## config.mk

```make
export PLATFORM = ihp-sg13g2
export DESIGN_NAME = axi_master_burst_engine
export DESIGN_NICKNAME = d
export VERILOG_FILES = /design/src/rtl/axi_master_burst_engine.sv
export SDC_FILE = /design/constraint.sdc
export NUM_CORES = 1
export LEC_CHECK = 0
export ABC_AREA = 1
export BUFFER_PORTS_ARGS = -buffer_cell sg13g2_buf_2
export CAP_MARGIN = 10
export CORE_MARGIN = 35
export CORE_UTILIZATION = 45
export DETAILED_ROUTE_END_ITERATION = 6
export PLACE_DENSITY = 0.95
export RECOVER_POWER = 25
export SLEW_MARGIN = 20
export SYNTH_ARGS = -nofsm -noshare
export SYNTH_HDL_FRONTEND = slang
export SYNTH_SLANG_ARGS = --single-unit
```

## constraint.sdc

```tcl
create_clock -name clk -period 2.2 [get_ports clk]
set_input_delay 0.22 -clock clk [delete_from_list [all_inputs] [get_ports clk]]
set_output_delay 0.22 -clock clk [all_outputs]
set_load 0.02 [all_outputs]
```

## src/rtl/axi_master_burst_engine.sv

```systemverilog
// AXI4 burst initiator: one outstanding AW+W+B or AR+R transaction per command, merged completion.
// Latency: accept -> a*valid next cycle; bvalid or final rlast -> done_valid next cycle.
// Backpressure: W/R streams pass through combinationally; cmd_ready only in IDLE.
module axi_master_burst_engine #(
  parameter logic [1:0] BURST = 2'b01,
  parameter logic [3:0] CACHE = 4'b0011,
  parameter logic [2:0] PROT  = 3'b000,
  parameter logic [3:0] QOS   = 4'h0
) (
  input  logic        clk,
  input  logic        reset,
  input  logic        cmd_valid,
  output logic        cmd_ready,
  input  logic        cmd_write,
  input  logic [31:0] cmd_addr,
  input  logic [7:0]  cmd_len,
  input  logic [3:0]  cmd_id,
  input  logic [31:0] wr_data,
  input  logic [3:0]  wr_strb,
  input  logic        wr_valid,
  output logic        wr_ready,
  output logic [31:0] rd_data,
  output logic [1:0]  rd_resp,
  output logic        rd_last,
  output logic        rd_valid,
  input  logic        rd_ready,
  output logic        done_valid,
  output logic [1:0]  done_resp,
  output logic        done_err,
  output logic [3:0]  awid,
  output logic [31:0] awaddr,
  output logic [7:0]  awlen,
  output logic [2:0]  awsize,
  output logic [1:0]  awburst,
  output logic        awlock,
  output logic [3:0]  awcache,
  output logic [2:0]  awprot,
  output logic [3:0]  awqos,
  output logic [3:0]  awregion,
  output logic        awuser,
  output logic        awvalid,
  input  logic        awready,
  output logic [31:0] wdata,
  output logic [3:0]  wstrb,
  output logic        wlast,
  output logic        wuser,
  output logic        wvalid,
  input  logic        wready,
  input  logic [3:0]  bid,
  input  logic [1:0]  bresp,
  input  logic        buser,
  input  logic        bvalid,
  output logic        bready,
  output logic [3:0]  arid,
  output logic [31:0] araddr,
  output logic [7:0]  arlen,
  output logic [2:0]  arsize,
  output logic [1:0]  arburst,
  output logic        arlock,
  output logic [3:0]  arcache,
  output logic [2:0]  arprot,
  output logic [3:0]  arqos,
  output logic [3:0]  arregion,
  output logic        aruser,
  output logic        arvalid,
  input  logic        arready,
  input  logic [3:0]  rid,
  input  logic [31:0] rdata,
  input  logic [1:0]  rresp,
  input  logic        rlast,
  input  logic        ruser,
  input  logic        rvalid,
  output logic        rready
);
  typedef enum logic [2:0] {IDLE, WR_ADDR, WR_DATA, WR_RESP, RD_ADDR, RD_DATA, DONE} state_t;

  state_t      state, state_nxt;
  logic [31:0] addr_q;
  logic [7:0]  len_q, beat_q;
  logic [3:0]  id_q;
  logic [1:0]  resp_q;
  logic        err_q;
  logic        cmd_hs, reject, w_hs, r_hs, last_beat, unused_user;
  logic [13:0] end_off;

  assign cmd_hs      = cmd_valid && cmd_ready;
  // end offset of the burst within its 4KB page; anything past 4096 crosses
  assign end_off     = {2'b00, cmd_addr[11:0]} + {4'b0000, cmd_len, 2'b00} + 14'd4;
  assign reject      = (cmd_addr[1:0] != 2'b00) || (end_off > 14'd4096);
  assign w_hs        = wvalid && wready;
  assign r_hs        = rvalid && rready;
  assign last_beat   = (beat_q == len_q);
  assign unused_user = buser ^ ruser;

  assign awid = id_q;     assign awaddr = addr_q;  assign awlen = len_q;   assign awsize = 3'd2;
  assign awburst = BURST; assign awlock = 1'b0;    assign awcache = CACHE; assign awprot = PROT;
  assign awqos = QOS;     assign awregion = 4'h0;  assign awuser = 1'b0;
  assign arid = id_q;     assign araddr = addr_q;  assign arlen = len_q;   assign arsize = 3'd2;
  assign arburst = BURST; assign arlock = 1'b0;    assign arcache = CACHE; assign arprot = PROT;
  assign arqos = QOS;     assign arregion = 4'h0;  assign aruser = 1'b0;
  assign wdata = wr_data; assign wstrb = wr_strb;  assign wlast = last_beat; assign wuser = 1'b0;
  assign rd_data = rdata; assign rd_resp = rresp;  assign rd_last = rlast;

  always_ff @(posedge clk) begin
    if (reset) state <= IDLE;
    else       state <= state_nxt;
  end

  always_comb begin
    state_nxt = state;
    case (state)
      IDLE:    if (cmd_hs) state_nxt = reject ? DONE : (cmd_write ? WR_ADDR : RD_ADDR);
      WR_ADDR: if (awready) state_nxt = WR_DATA;
      WR_DATA: if (w_hs && last_beat) state_nxt = WR_RESP;
      WR_RESP: if (bvalid) state_nxt = DONE;
      RD_ADDR: if (arready) state_nxt = RD_DATA;
      RD_DATA: if (r_hs && rlast) state_nxt = DONE;
      DONE:    state_nxt = IDLE;
      default: state_nxt = IDLE;
    endcase
  end

  always_comb begin
    cmd_ready  = 1'b0;
    awvalid    = 1'b0;
    wvalid     = 1'b0;
    wr_ready   = 1'b0;
    bready     = 1'b0;
    arvalid    = 1'b0;
    rready     = 1'b0;
    rd_valid   = 1'b0;
    done_valid = 1'b0;
    done_resp  = 2'b00;
    done_err   = 1'b0;
    case (state)
      IDLE:    cmd_ready = !reset;
      WR_ADDR: awvalid = 1'b1;
      WR_DATA: begin wvalid = wr_valid; wr_ready = wready; end
      WR_RESP: bready = 1'b1;
      RD_ADDR: arvalid = 1'b1;
      RD_DATA: begin rd_valid = rvalid; rready = rd_ready; end
      DONE:    begin done_valid = 1'b1; done_resp = resp_q; done_err = err_q; end
      default: ;
    endcase
  end

  always_ff @(posedge clk) begin
    if (reset) begin
      addr_q <= '0;
      len_q  <= '0;
      id_q   <= '0;
      beat_q <= '0;
      resp_q <= '0;
      err_q  <= 1'b0;
    end else begin
      case (state)
        IDLE: if (cmd_hs) begin
          addr_q <= cmd_addr;
          len_q  <= cmd_len;
          id_q   <= cmd_id;
          beat_q <= '0;
          resp_q <= reject ? 2'b10 : 2'b00;
          err_q  <= reject;
        end
        WR_DATA: if (w_hs) beat_q <= beat_q + 8'd1;
        WR_RESP: if (bvalid) begin
          resp_q <= bresp;
          err_q  <= err_q | (bid != id_q);
        end
        RD_DATA: if (r_hs) begin
          resp_q <= (rresp > resp_q) ? rresp : resp_q;
          // rlast must coincide with the final counted beat; beats past it are drained
          err_q  <= err_q | (rid != id_q) | (rlast != last_beat);
          if (!last_beat) beat_q <= beat_q + 8'd1;
        end
        default: ;
      endcase
    end
  end
endmodule

```

# Yosys cells after proc, flatten, opt, wreduce, memory -nomap -nowiden
# Index checks and enable logic that the tools add are counted.
[totals]
latch_bits = 0
in_bits = 138
ramBits = 0
n_memories = 0
rom_bits = 0
out_inout_bits = 217
register_bits = 58
[op_classes]
n_shift = 0
add_sub_neg = 3
bitwise = 3
div_mod_pow = 0
order_cmp = 2
n_mux = 35
mul = 0
n_reduce_logical = 16
n_eq_ne = 20
[op_table]
columns = ["cell", "count"]
rows = [
  ["two-way mux 8 bit", 4],
  ["two-way mux 3 bit", 8],
  ["one-hot mux 8 bit (3 select lines)", 1],
  ["inequality test 2 bit, second input constant", 10],
  ["one-hot mux 3 bit (6 select lines)", 1],
  ["adder 13 x 3 -> 14 bit, second input constant", 1],
  ["greater-than comparator 14 x 13 -> 1 bit, second input constant", 1],
  ["adder 12 x 10 -> 13 bit", 1],
  ["two-way mux 1 bit", 13],
  ["two-way mux 2 bit", 6],
  ["AND reduction 5 bit", 2],
  ["equality test 3 bit, second input constant", 3],
  ["adder 8 x 1 -> 8 bit, second input constant", 1],
  ["equality test 8 bit", 1],
  ["inequality test 4 bit", 2],
  ["equality test 3 x 2 -> 1 bit, second input constant", 2],
  ["one-hot mux 2 bit (3 select lines)", 1],
  ["AND reduction 6 bit", 1],
  ["nonzero test 3 bit", 2],
  ["logical AND 1 bit", 5],
  ["AND reduction 4 bit", 1],
  ["equality test 3 x 1 -> 1 bit, second input constant", 1],
  ["zero test 3 bit", 1],
  ["bitwise OR 1 bit", 3],
  ["other kinds (7)", 7],
]

# Logic depth before layout (Yosys ltp)
# Gate-level depths: netlist (run 1).
[depth]
depth_word = 7
mapped_depth = 13
depth_no_buf = 13

# Worst setup path before layout (run 1)
# OpenSTA, ideal clock, no wires.
[synth_path]
kind = "register -> register"
from = "register state[0]"
to = "register state[2]"
path_buffers = 1
path_stages_with_launch = 12
setup_ps = 126
period_less_slack_ps = 1272
setup_slack_ps = 928
arrival_ps = 1146
required_ps = 2074
path_cell_list = "dfrbpq_1 -> nor2_2 -> nand2_2 -> nor2_2 -> nand2_1 -> buf_4 -> nand2_2 -> nand2_2 -> nor2_2 -> nand3_1 -> nor4_1 -> a21oi_1"
[synth_lines]
columns = ["item", "line", "text"]
rows = [
  ["start, declared", "77", "state_t state, state_nxt;"],
  ["start signal, assigned", "106", "else state <= state_nxt;"],
  ["zero test 3 bit", "135", "case (state)"],
  ["two-way mux 1 bit", "135", ""],
  ["via cmd_ready", "13", "output logic cmd_ready,"],
  ["logical AND 1 bit", "86", "assign cmd_hs = cmd_valid && cmd_ready;"],
  ["inequality test 2 bit (no source line)", "n/a", ""],
  ["AND reduction 6 bit (no source line)", "n/a", ""],
]
# The timed path passes the listed nets, and every way through them passes these cells.
# A chain may end at the register's enable or synchronous reset.

# Final worst setup path (run 1)
[layout_path]
from = "register state[0]"
to = "register addr_q[22] (netlist: araddr[22])"
[layout_via]
elab_chain_cells = 4
[layout_rtl]
columns = ["item", "line", "text"]
rows = [
  ["zero test 3 bit *", "135, 156", ""],
  ["two-way mux 1 bit", "135", ""],
  ["logical AND 1 bit", "86", ""],
  ["AND reduction 2 bit (no source line) *", "n/a", ""],
  ["end signal, assigned", "158", "addr_q <= cmd_addr;"],
  ["end, declared", "78", "logic [31:0] addr_q;"],
]
# Mark *: on every way between the ends. The rest lies on a longest branch, timed or not.

==> results of run 1 <==
## sequential cells by signal, summed over array words and instances (netlist names)
| name | cells |
|---|---|
| resp_q | 2 |
| state | 3 |
| araddr | 32 |
| beat_q | 8 |
| arid | 4 |
| arlen | 8 |
| err_q | 1 |
## per-stage QoR
step / setup slack [ns] / hold slack [ns] / area, sq um / utilization, %
5_1_grt: 0.445 / 0.0374 / 8580 / 57.0
3_5_place_dp: 0.606 / 0.302 / 8150 / 54.2
3_3_place_gp: 0.640 / 0.294 / 8150 / 54.2
6_report: 0.587 / 0.0661 / 8580 / 57.0
2_1_floorplan: 0.928 / 0.284 / 7710 / -
4_1_cts: 0.592 / 0.0477 / 8580 / 57.0
## power groups by stage
| stage | clock, mW | combinational (mW) | sequential (mW) |
|---|---|---|---|
| after global routing | 0.931 | 1.41 | 1.86 |
| after detailed placement | 0 | 1.28 | 1.85 |
| after global placement | 0 | 1.24 | 1.84 |
| final | 0.868 | 1.27 | 1.83 |
| after floorplan | 0 | 0.842 | 1.89 |
| after CTS | 0.884 | 1.28 | 1.84 |
## per-layer routing
layer | vias up | GRT usage [%]
Metal5 | - | 0
Metal4 | 0 | 0.0449
Metal3 | 61 | 11.1
Metal2 | 1537 | 18.1
Metal1 | 1893 | -
## kinds of logic after synthesis
group | Yosys count
XOR/XNOR | 16
AND/OR/NAND/NOR | 171
flip-flops | 58
other | 2
AO/OA/AOI/OAI | 82
buffers and inverters | 247
## how the worst max path moves through the flow
stage	from	endpoint	slack [ns]	cells after the start
6_report	state[0]	araddr[22]	0.59	9
5_1_grt	state[0]	araddr[22]	0.45	9
4_1_cts	state[0]	araddr[22]	0.59	9
3_5_place_dp	state[0]	araddr[22]	0.61	9
3_3_place_gp	state[0]	araddr[8]	0.64	9
2_1_floorplan	state[0]	state[2]	0.93	11
## worst max-delay path, delay by kind of cell, from the launching register on
family / cells / cell delay [ns]
flops: 1 / 0.24
simple gates: 4 / 0.50
compound gates: 1 / 0.10
buf+inv: 4 / 0.63
## cell usage in the layout, fill, tap and decap left out, types with 14 or more instances in the layout
cell        n
a21oi_1    19
tielo      37
nor2_1     31
nor3_1     14
nand2_1    49
o21ai_1    59
tiehi      66
buf_1      23
dfrbpq_1   58
buf_2     172
buf_8      16
nand3_1    50
inv_1      70
## area by class of cell
cell class | count | area [sq um]
inverter | 71 | 406
tie | 103 | 748
fill | 868 | 6460
sequential | 58 | 2840
clock inverter | 6 | 32.7
multi-input combinational | 269 | 2430
timing repair buffer | 195 | 1730
clock buffer | 17 | 392
==> impl_results.md, run 1 <==
* DR vias at ~3.5k
* H-tree lvl count at 4
* Pins over their fanout limit at 1
* Area grow syn2layout at 22.9%
* Final Wtd Congestion at ~0.59
* DRC Markers at 0
* Crit path max fanout at 8
* Hold_sp: cmd_addr[25]
* Min Clock Period, post-route at 1.61 ns
* Synth Flop Type: dfrbpq_1
* Internal cell power at between 2 and 3 mW
* Die ar. at 37800 sq um
* NumNets Final at roughly 850
* Synth Instances at around 580
* Slowest CP cell: nand2_1
* Period utilisation layout at around 73%
* Die Ht at between 150 and 200 um
* Max Root-Sink Buffers at 2
* Tot Pwr at ~4.0 mW
* Number of I/O pins at approximately 360
* CTS tree: built
* Worst r2r dst: araddr[22]
* Compound-cell area share of the yosys netlist at a little over a tenth
* Largest family of logic cells by synthesized area: buffers and inverters
* Vias per inst at around 4.9
* Psw at about 1.3 mW
* Clock Sinks at 58
* Violated checks: max-fanout violations
* Via count of the first global-routing pass at between 3k and 4k
* Comb power frac at around a third
* Final Hold Fails at 0
* Clock root buffer: buf_4
* Worst EP arrival at ~1.8 ns
* Ys Warns at 1
* HP Class: primary input to flop
* Num CTS Buffers at 17
* Switching Fraction at about a third
* Most area-hungry cell type in the Yosys netlist: dfrbpq_1
* Metal3 WL at ~8800 um
* Max-slew violations at 0
* Worst Setup Path Type: flop to flop
* Top-count cell post-synth: buf_1
* Metal2 Wirelength at 11500 um
* Final number of setup-violating endpoints at 0
* # rows at 32
* Worst hold path depth at 3
* First-pass GRT wire length at 29300 um
* Worst setup EP type: flop
* Initial antenna violation count at 0
* Relative slew slack at between 80% and 90%
* Max Used Layer: Metal4
* CP most frequent cell: buf_1
* Cts hold-fix bufs at 0
* DR WL/cell at ~29 um
* Sequential power share at between 40% and 50%
* 1st-iter DRT viols at about 180
* CTS resizes at 0
* Starting density of the core at 46.4%
* Tapcells at 0
* Worst slew pin tran at approximately 0.29 ns
* Final HPWL DP at approximately 18000 um
* Gr usage total at slightly above 7%
* Clock network power share at 21.8%
* Commonest cells post-synth: 175 x buf_1, 64 x inv_1, 59 x o21ai_1
* Total wire length at roughly 21000 um
* CP cell instances: nor2_2 -> nand2_2 -> nor2_2 -> nand2_1 -> buf_2 -> buf_1 -> buf_1 -> buf_1 -> o21ai_1
* Cell Area, Synth at about 7000 sq um
* Drt first pass iters at 4
* Routed Antenna Nets at 0
* Worst r2r path cells at 9
* Synth cell types at 27
* Largest net degree at the start of global routing at 17
* Die width at 195 um
* PortBufs at roughly 170
* Placed insts at 696
* Share of layout cells above drive strength 1 at a little under 30%
* Xor/xnor cell area share of the yosys netlist at under 10%
* Synth area leaders: dfrbpq_1 41%, buf_1 18%, o21ai_1 7.7%
* Yosys reg bits at 58
* Setup TNS Final at 0 ns
* Status: finished, violations left
* Sequential area share after synthesis at about two fifths
* Setup Skew at between 0.003 and 0.004 ns
* Core footprint at approximately 15000 sq um
* P_leak at between 400 and 500 nW
* Startpoint class of the critical path: flop
* CP required at approximately 2.4 ns
* Hold EP: araddr[25]
* Max Fclk at between 600 and 700 MHz
* FF-to-FF Start: state[0]
* Crit-path max cell delay at between 0.2 and 0.3 ns
* RSZ-0062 raised after global routing: false
* Post-CTS Setup Bufs at 0
* GRT overflow at 0
* Avg Cell Area, Syn at approximately 12 sq um
* Skew-Pair Late Insertion Delay at 0.32 ns
* Area share of the largest cell type after synthesis at around 41%
* Max-cap violations at 0
* Area share of and/or/nand/nor cells after synthesis at between 20 and 25%
* Mux cell area share after synthesis at 0%
* VDD IR-drop max at roughly 6900 uV
* Metal4 wire len at 378 um
* Post-route non-filler standard cell count at 719
* Clk pin slew, worst setup/hold paths at about 0.03 ns
* Flop2flop setup slack at just under 0.6 ns
* PD cells at approximately 460 nW/um^2
* # diodes at 0
Power figures use the tool's default switching activity.
==> run 2, diff against run 1 <==
CORE_UTILIZATION = 38   (was 45)
PLACE_DENSITY = 0.87   (was 0.95)
clock period = 1.4 ns   (was 2.2 ns; I/O delays follow)
==> run 2 against run 1 <==
  * The flow still finishes with violations (max-fanout violations)
  * Largest power group unchanged
  * Clock-buffer cell count did not move
  * Combinational power is 71% higher
  * First-iteration DRC count rose by 36%
  * Via count grew 7.7%
  * Critical path type unchanged
  * Clock skew rose by 0.00083 ns
  * Largest cell class unchanged
  * Total power increased by 62%
  * Sequential cell count did not move
  * Sequential share of layout area down 2.3 points
  * Routed wire length is 7.7% higher
  * Cell area is 7.8% higher
  * Final cell count increased by 6.7%
  * Sequential power up 57%
==> impl_results.md, run 2 (synthesized netlist as in run 1, its figures left out) <==
* Max Root-Sink Buffers at 2 (unchanged)
* Register area at 2840 sq um (about the same)
* Worst hold path depth at 3 (unchanged)
* Clock Sinks at 58 (unchanged)
* PortBufs at 171 (unchanged)
* DRC Markers at 0 (unchanged)
* Starting density of the core at 39.0% (was 46.4%)
* Worst setup margin at 0.0756 ns (was 0.587 ns)
* Routed Antenna Nets at 0 (unchanged)
* Crit path max fanout at 7 (was 8)
* Relative slew slack at 88.5% (about the same)
* Area occupied by multi-input gates at 2440 sq um (was 2430 sq um)
* Die Ht at 206 um (was 195 um)
* Via count of the first global-routing pass at 3823 (was 3673)
* Setup WS pre-CTS at 0.0382 ns (was 0.606 ns)
* Die ar. at 42200 sq um (was 37800 sq um)
* Final number of setup-violating endpoints at 0 (unchanged)
* P_leak at 601 nW (was 449 nW)
* Max-cap violations at 0 (unchanged)
* Period utilisation layout at 94.6% (was 73.3%)
* Worst Setup Path Type: flop to flop (unchanged)
* Min Clock Period, post-route at 1.32 ns (was 1.61 ns)
* First-pass GRT wire length at 30400 um (was 29300 um)
* Commonest non-fill, non-tap cell in the layout: buf_2 (unchanged)
* Most frequent cells in the layout: 177 x buf_2, 70 x inv_1, 66 x tiehi (was 172 x buf_2, 70 x inv_1, 66 x tiehi)
* GRT busiest layer: Metal2 (unchanged)
* Tot Pwr at 6.43 mW (was 3.98 mW)
* Drt first pass iters at 4 (unchanged)
* Comb power frac at 33.8% (was 32.1%)
* Setup TNS Final at 0 ns (unchanged)
* # rows at 35 (was 32)
* Max reg flops at 32 (unchanged)
* # diodes at 0 (unchanged)
* Share of layout cells above drive strength 1 at 28.7% (was 29.2%)
* Psw at 2.06 mW (was 1.27 mW)
* CTS tree: built (unchanged)
* Sequential power share at 44.8% (was 46.1%)
* Critical path origin: state[0] (unchanged)
* Worst setup EP type: flop (unchanged)
* Setup Skew at 0.00458 ns (was 0.00375 ns)
* Die width at 206 um (was 195 um)
* CP required at 1.60 ns (was 2.39 ns)
* Max-slew violations at 0 (unchanged)
* H-tree lvl count at 4 (unchanged)
* 1st-iter DRT viols at 249 (was 183)
* Worst r2r path cells at 11 (was 9)
* Tapcells at 0 (unchanged)
* HP Class: primary input to flop (unchanged)
* GR Layer Usage Metal3 at 11.0% (was 11.1%)
* FF-to-FF Start: state[0] (unchanged)
* Pins over their fanout limit at 1 (unchanged)
* Placement Cell Area at 8270 sq um (was 8150 sq um)
* Metal2 Use GR at 16.7% (was 18.1%)
* DR WL/cell at 29.1 um (was 28.8 um)
* Initial antenna violation count at 0 (unchanged)
* NumNets Final at 901 (was 853)
* Worst EP arrival at 1.53 ns (was 1.81 ns)
* Post-route non-filler standard cell count at 767 (was 719)
* Num CTS Buffers at 17 (unchanged)
* Violated checks: max-fanout violations (unchanged)
* Final Cell Area at 9240 sq um (was 8580 sq um)
* Final HPWL DP at 18700 um (was 18300 um)
* Clk pin slew, worst setup/hold paths at 0.03 ns (about the same)
* Startpoint class of the critical path: flop (unchanged)
* Fillers at 1044 (was 868)
* DR vias at 3760 (was 3491)
* Area grow syn2layout at 32.5% (was 22.9%)
* Skew-Pair Late Insertion Delay at 0.32 ns (about the same)
* Placed insts at 711 (was 696)
* Switching Fraction at 32.0% (was 31.8%)
* Gr usage total at 6.78% (was 7.12%)
* GR Util Metal4 at 0.0103% (was 0.0449%)
* Internal cell power at 4.37 mW (was 2.71 mW)
* Number of I/O pins at 355 (unchanged)
* Worst slew pin tran at 0.288 ns (was 0.289 ns)
* Largest net degree at the start of global routing at 17 (unchanged)
* Total wire length at 22300 um (was 20700 um)
* Final core occ at 51.6% (was 57.0%)
* GRT overflow at 0 (unchanged)
* Final Hold Fails at 0 (unchanged)
* Status: finished, violations left (unchanged)
* Clock network power share at 21.4% (was 21.8%)
* Vias per inst at 4.90 (was 4.86)
* Core footprint at 17900 sq um (was 15000 sq um)
* Hold_sp: cmd_len[5] (was cmd_addr[25])
* Max Fclk at 755 MHz (was 620 MHz)
* VDD IR-drop max at 12000 uV (was 6880 uV)
* Final Wtd Congestion at 0.581 (was 0.587)
* PD cells at 695 nW/um^2 (was 463 nW/um^2)
* Worst hold slack at 0.0195 ns (was 0.0661 ns)
* Clock root buffer: buf_4 (unchanged)
[run 2: layout make-up]
class	instances	share of cell area, %
sequential	58	30.8
timing repair buffer	243	25.8
multi-input combinational	269	26.4
clock inverter	6	0.353
tie	103	8.09
inverter	71	4.40
clock buffer	17	4.24
[run 2: critical path: stages, from the launching register on]
cell and delay [ns]:
dfrbpq_2 0.22, nor2_2 0.10, nand2_2 0.09, nor2_2 0.07, nand2_1 0.11, nand2_2 0.05, nand2_2 0.06, nor2_2 0.09
nand3_1 0.10, buf_4 0.11, nor4_1 0.11, a21oi_1 0.09
[run 2: worst paths after layout]
kind                            slack (ns)          to
worst max register to register        0.08    state[2]
worst max-delay path                  0.08    state[2]
worst min register to register        0.31  araddr[26]
worst min-delay path                  0.02    arlen[5]
[run 2: repair_timing]
action | CTS | global route
endpoints found under the setup margin | 0 | 32
hold endpoints to repair | 30 | 2
setup buffers | 0 | 1
hold buffers | 30 | 2
resized for setup | 0 | 7
[run 2: routing by layer]
metal | share of wire (%) | wire, um | up-vias
Metal1 | - | - | 1984
Metal2 | 54 | 12000 | 1686
Metal3 | 43 | 9650 | 90
Metal4 | 2.8 | 624 | 0
Metal5 | 0 | 0 | -
[run 2: power groups by stage]
| stage | combinational (mW) | sequential (mW) | clock [mW] |
|---|---|---|---|
| finish | 2.17 | 2.88 | 1.37 |
| CTS | 2.12 | 2.88 | 1.42 |
| floorplan | 1.32 | 2.98 | 0 |
| detailed placement | 2.05 | 2.90 | 0 |
| global placement | 2.01 | 2.89 | 0 |
| global route | 2.39 | 2.92 | 1.49 |
==> run 3, diff against run 2 <==
==> constraint.sdc (replaced) <==
create_clock -name clk -period 1.4 [get_ports clk]
set_input_delay 0.21 -clock clk [delete_from_list [all_inputs] [get_ports clk]]
set_output_delay 0.21 -clock clk [all_outputs]
set_load 0.02 [all_outputs]
==> run 3 against run 2 <==
  * The run still ends with max-fanout violations unresolved
  * Critical endpoint unchanged
  * Largest cell class unchanged
  * Sequential cell count is the same
  * Non-clock buffer count is 34 lower
  * Core utilization shrank 2.7 points
  * Critical path depth unchanged
  * Clock skew grew 0.0015 ns
  * Clock-buffer cell count stayed put
  * Hold slack improved by 0.032 ns
  * Global-route usage decreased by 0.31 points
  * Die area unchanged
  * Maximum frequency grew 1.3%
  * Register-to-register slack improved by 0.02 ns
  * Clock power about the same
==> impl_results.md, run 3 (synthesized netlist as in run 1, its figures left out) <==
* Initial antenna violation count at 0 (unchanged)
* Max Fclk at 765 MHz (was 755 MHz)
* Core footprint at 17900 sq um (unchanged)
* DR vias at 3467 (was 3760)
* Vias per inst at 4.73 (was 4.90)
* PD cells at 725 nW/um^2 (was 695 nW/um^2)
* Area grow syn2layout at 25.5% (was 32.5%)
* PortBufs at 171 (unchanged)
* Max-slew violations at 0 (unchanged)
* Period utilisation layout at 93.4% (was 94.6%)
* Share of layout cells above drive strength 1 at 31.1% (was 28.7%)
* Clock root buffer: buf_4 (unchanged)
* Via count of the first global-routing pass at 3609 (was 3823)
* Final Wtd Congestion at 0.580 (was 0.581)
* Min Clock Period, post-route at 1.31 ns (was 1.32 ns)
* Final Hold Fails at 0 (unchanged)
* Setup WS pre-CTS at 0.0776 ns (was 0.0382 ns)
* Worst r2r path cells at 11 (unchanged)
* Skew-Pair Late Insertion Delay at 0.33 ns (was 0.32 ns)
* Pins over their fanout limit at 1 (unchanged)
* Status: finished, violations left (unchanged)
* Starting density of the core at 39.0% (unchanged)
* Most frequent cells in the layout: 179 x buf_2, 70 x inv_1, 66 x tiehi (was 177 x buf_2, 70 x inv_1, 66 x tiehi)
* Hold_sp: cmd_addr[23] (was cmd_len[5])
* Worst hold path depth at 3 (unchanged)
* Num CTS Buffers at 17 (unchanged)
* CP required at 1.60 ns (about the same)
* Startpoint class of the critical path: flop (unchanged)
* DR WL/cell at 28.6 um (was 29.1 um)
* Drt first pass iters at 4 (unchanged)
* Crit path max fanout at 7 (unchanged)
* Die width at 206 um (unchanged)
* H-tree lvl count at 4 (unchanged)
* FF-to-FF Start: state[0] (unchanged)
* Routed Antenna Nets at 0 (unchanged)
* RSZ-0062 raised after global routing: true
* Max reg flops at 32 (unchanged)
* GR Layer Usage Metal3 at 10.7% (was 11.0%)
* 1st-iter DRT viols at 130 (was 249)
* GRT busiest layer: Metal2 (unchanged)
* First-pass GRT wire length at 28900 um (was 30400 um)
* Worst slew pin tran at 0.249 ns (was 0.288 ns)
* Flop2flop setup slack at 0.09 ns (was 0.08 ns)
* Largest net degree at the start of global routing at 17 (unchanged)
* # diodes at 0 (unchanged)
* Commonest non-fill, non-tap cell in the layout: buf_2 (unchanged)
* GR Util Metal4 at 0.0103% (unchanged)
* Final core occ at 48.9% (was 51.6%)
* Final HPWL DP at 18700 um (about the same)
* Max-cap violations at 0 (unchanged)
* Violated checks: max-fanout violations (unchanged)
* Max Root-Sink Buffers at 2 (unchanged)
* Hold EP: araddr[23] (was arlen[5])
* Worst Setup Path Type: flop to flop (unchanged)
* CTS tree: built (unchanged)
* Number of I/O pins at 355 (unchanged)
* GRT overflow at 0 (unchanged)
* Gr usage total at 6.47% (was 6.78%)
* NumNets Final at 867 (was 901)
* HP Class: primary input to flop (unchanged)
* Final number of setup-violating endpoints at 0 (unchanged)
* Setup Skew at 0.00612 ns (was 0.00458 ns)
* Tapcells at 0 (unchanged)
* Die Ht at 206 um (unchanged)
* Metal2 Use GR at 15.6% (was 16.7%)
* Total wire length at 21000 um (was 22300 um)
* DRC Markers at 0 (unchanged)
* Worst setup EP type: flop (unchanged)
* Relative slew slack at 90.1% (was 88.5%)
* # rows at 35 (unchanged)
* VDD IR-drop max at 8210 uV (was 12000 uV)
* Worst r2r dst: state[2] (unchanged)
* P_leak at 615 nW (was 601 nW)
* Worst setup margin at 0.0922 ns (was 0.0756 ns)
* Worst hold slack at 0.0519 ns (was 0.0195 ns)
* Clk pin slew, worst setup/hold paths at 0.03 ns (about the same)
* Clock Sinks at 58 (unchanged)
* Worst EP arrival at 1.51 ns (was 1.53 ns)
* Die ar. at 42200 sq um (unchanged)
-- run 3: area by class of cell --
| class | instances | area, sq um |
|---|---|---|
| Tie cell | 103 | 748 |
| Timing Repair Buffer | 209 | 1870 |
| Sequential cell | 58 | 2840 |
| Fill cell | 1106 | 9150 |
| Multi-Input combinational cell | 269 | 2470 |
| Clock inverter | 6 | 32.7 |
| Inverter | 71 | 406 |
| Clock buffer | 17 | 392 |
-- run 3: worst max path at each step --
stage,endpoint,from,slack (ns),cells after the start
2_1_floorplan,state[2],state[0],0.13,11
3_3_place_gp,state[0],state[0],0.12,10
3_5_place_dp,state[2],state[0],0.08,10
4_1_cts,wlast,beat_q[2],0.003,6
5_1_grt,state[1],state[2],-0.04,12
6_report,state[2],state[0],0.09,11
-- run 3: per-layer routing --
| layer | vias to the layer above | routed length, um |
|---|---|---|
| Metal5 | - | 0 |
| Metal4 | 0 | 233 |
| Metal3 | 45 | 9160 |
| Metal2 | 1505 | 11600 |
| Metal1 | 1917 | - |
-- run 3: what timing repair did --
| action | in CTS | in global routing |
|---|---|---|
| endpoints found under the setup margin | 0 | 21 |
| hold buffers | 0 | 0 |
| resized for setup | 0 | 10 |
| setup buffers | 0 | 1 |
-- run 3: critical path, cell delays in order (launching register included) --
cell      delay [ns]
dfrbpq_2        0.23
nor2_2          0.10
nand2_2         0.08
nor2_2          0.06
nand2_1         0.11
nand2_2         0.05
nand2_2         0.06
nor2_2          0.09
nand3_1         0.10
buf_4           0.10
nor4_1          0.11
a21oi_1         0.09
-- run 3: per-stage QoR --
step | TNS [ns] | cell area, sq um | std cells | total power [mW]
global route | -0.113 | 8760 | 733 | 6.73
floorplan | 0 | 7710 | 677 | 4.30
finish | 0 | 8760 | 733 | 6.35
detailed placement | 0 | 8280 | 709 | 4.96
CTS | 0 | 8700 | 732 | 6.33
global placement | 0 | 8280 | 709 | 4.91
-- run 3: where the power goes --
| part | switching, mW | internal [mW] | total [mW] |
|---|---|---|---|
| Clock | 0.481 | 0.871 | 1.35 |
| Sequential | 0.187 | 2.69 | 2.88 |
| Combinational | 1.35 | 0.767 | 2.12 |
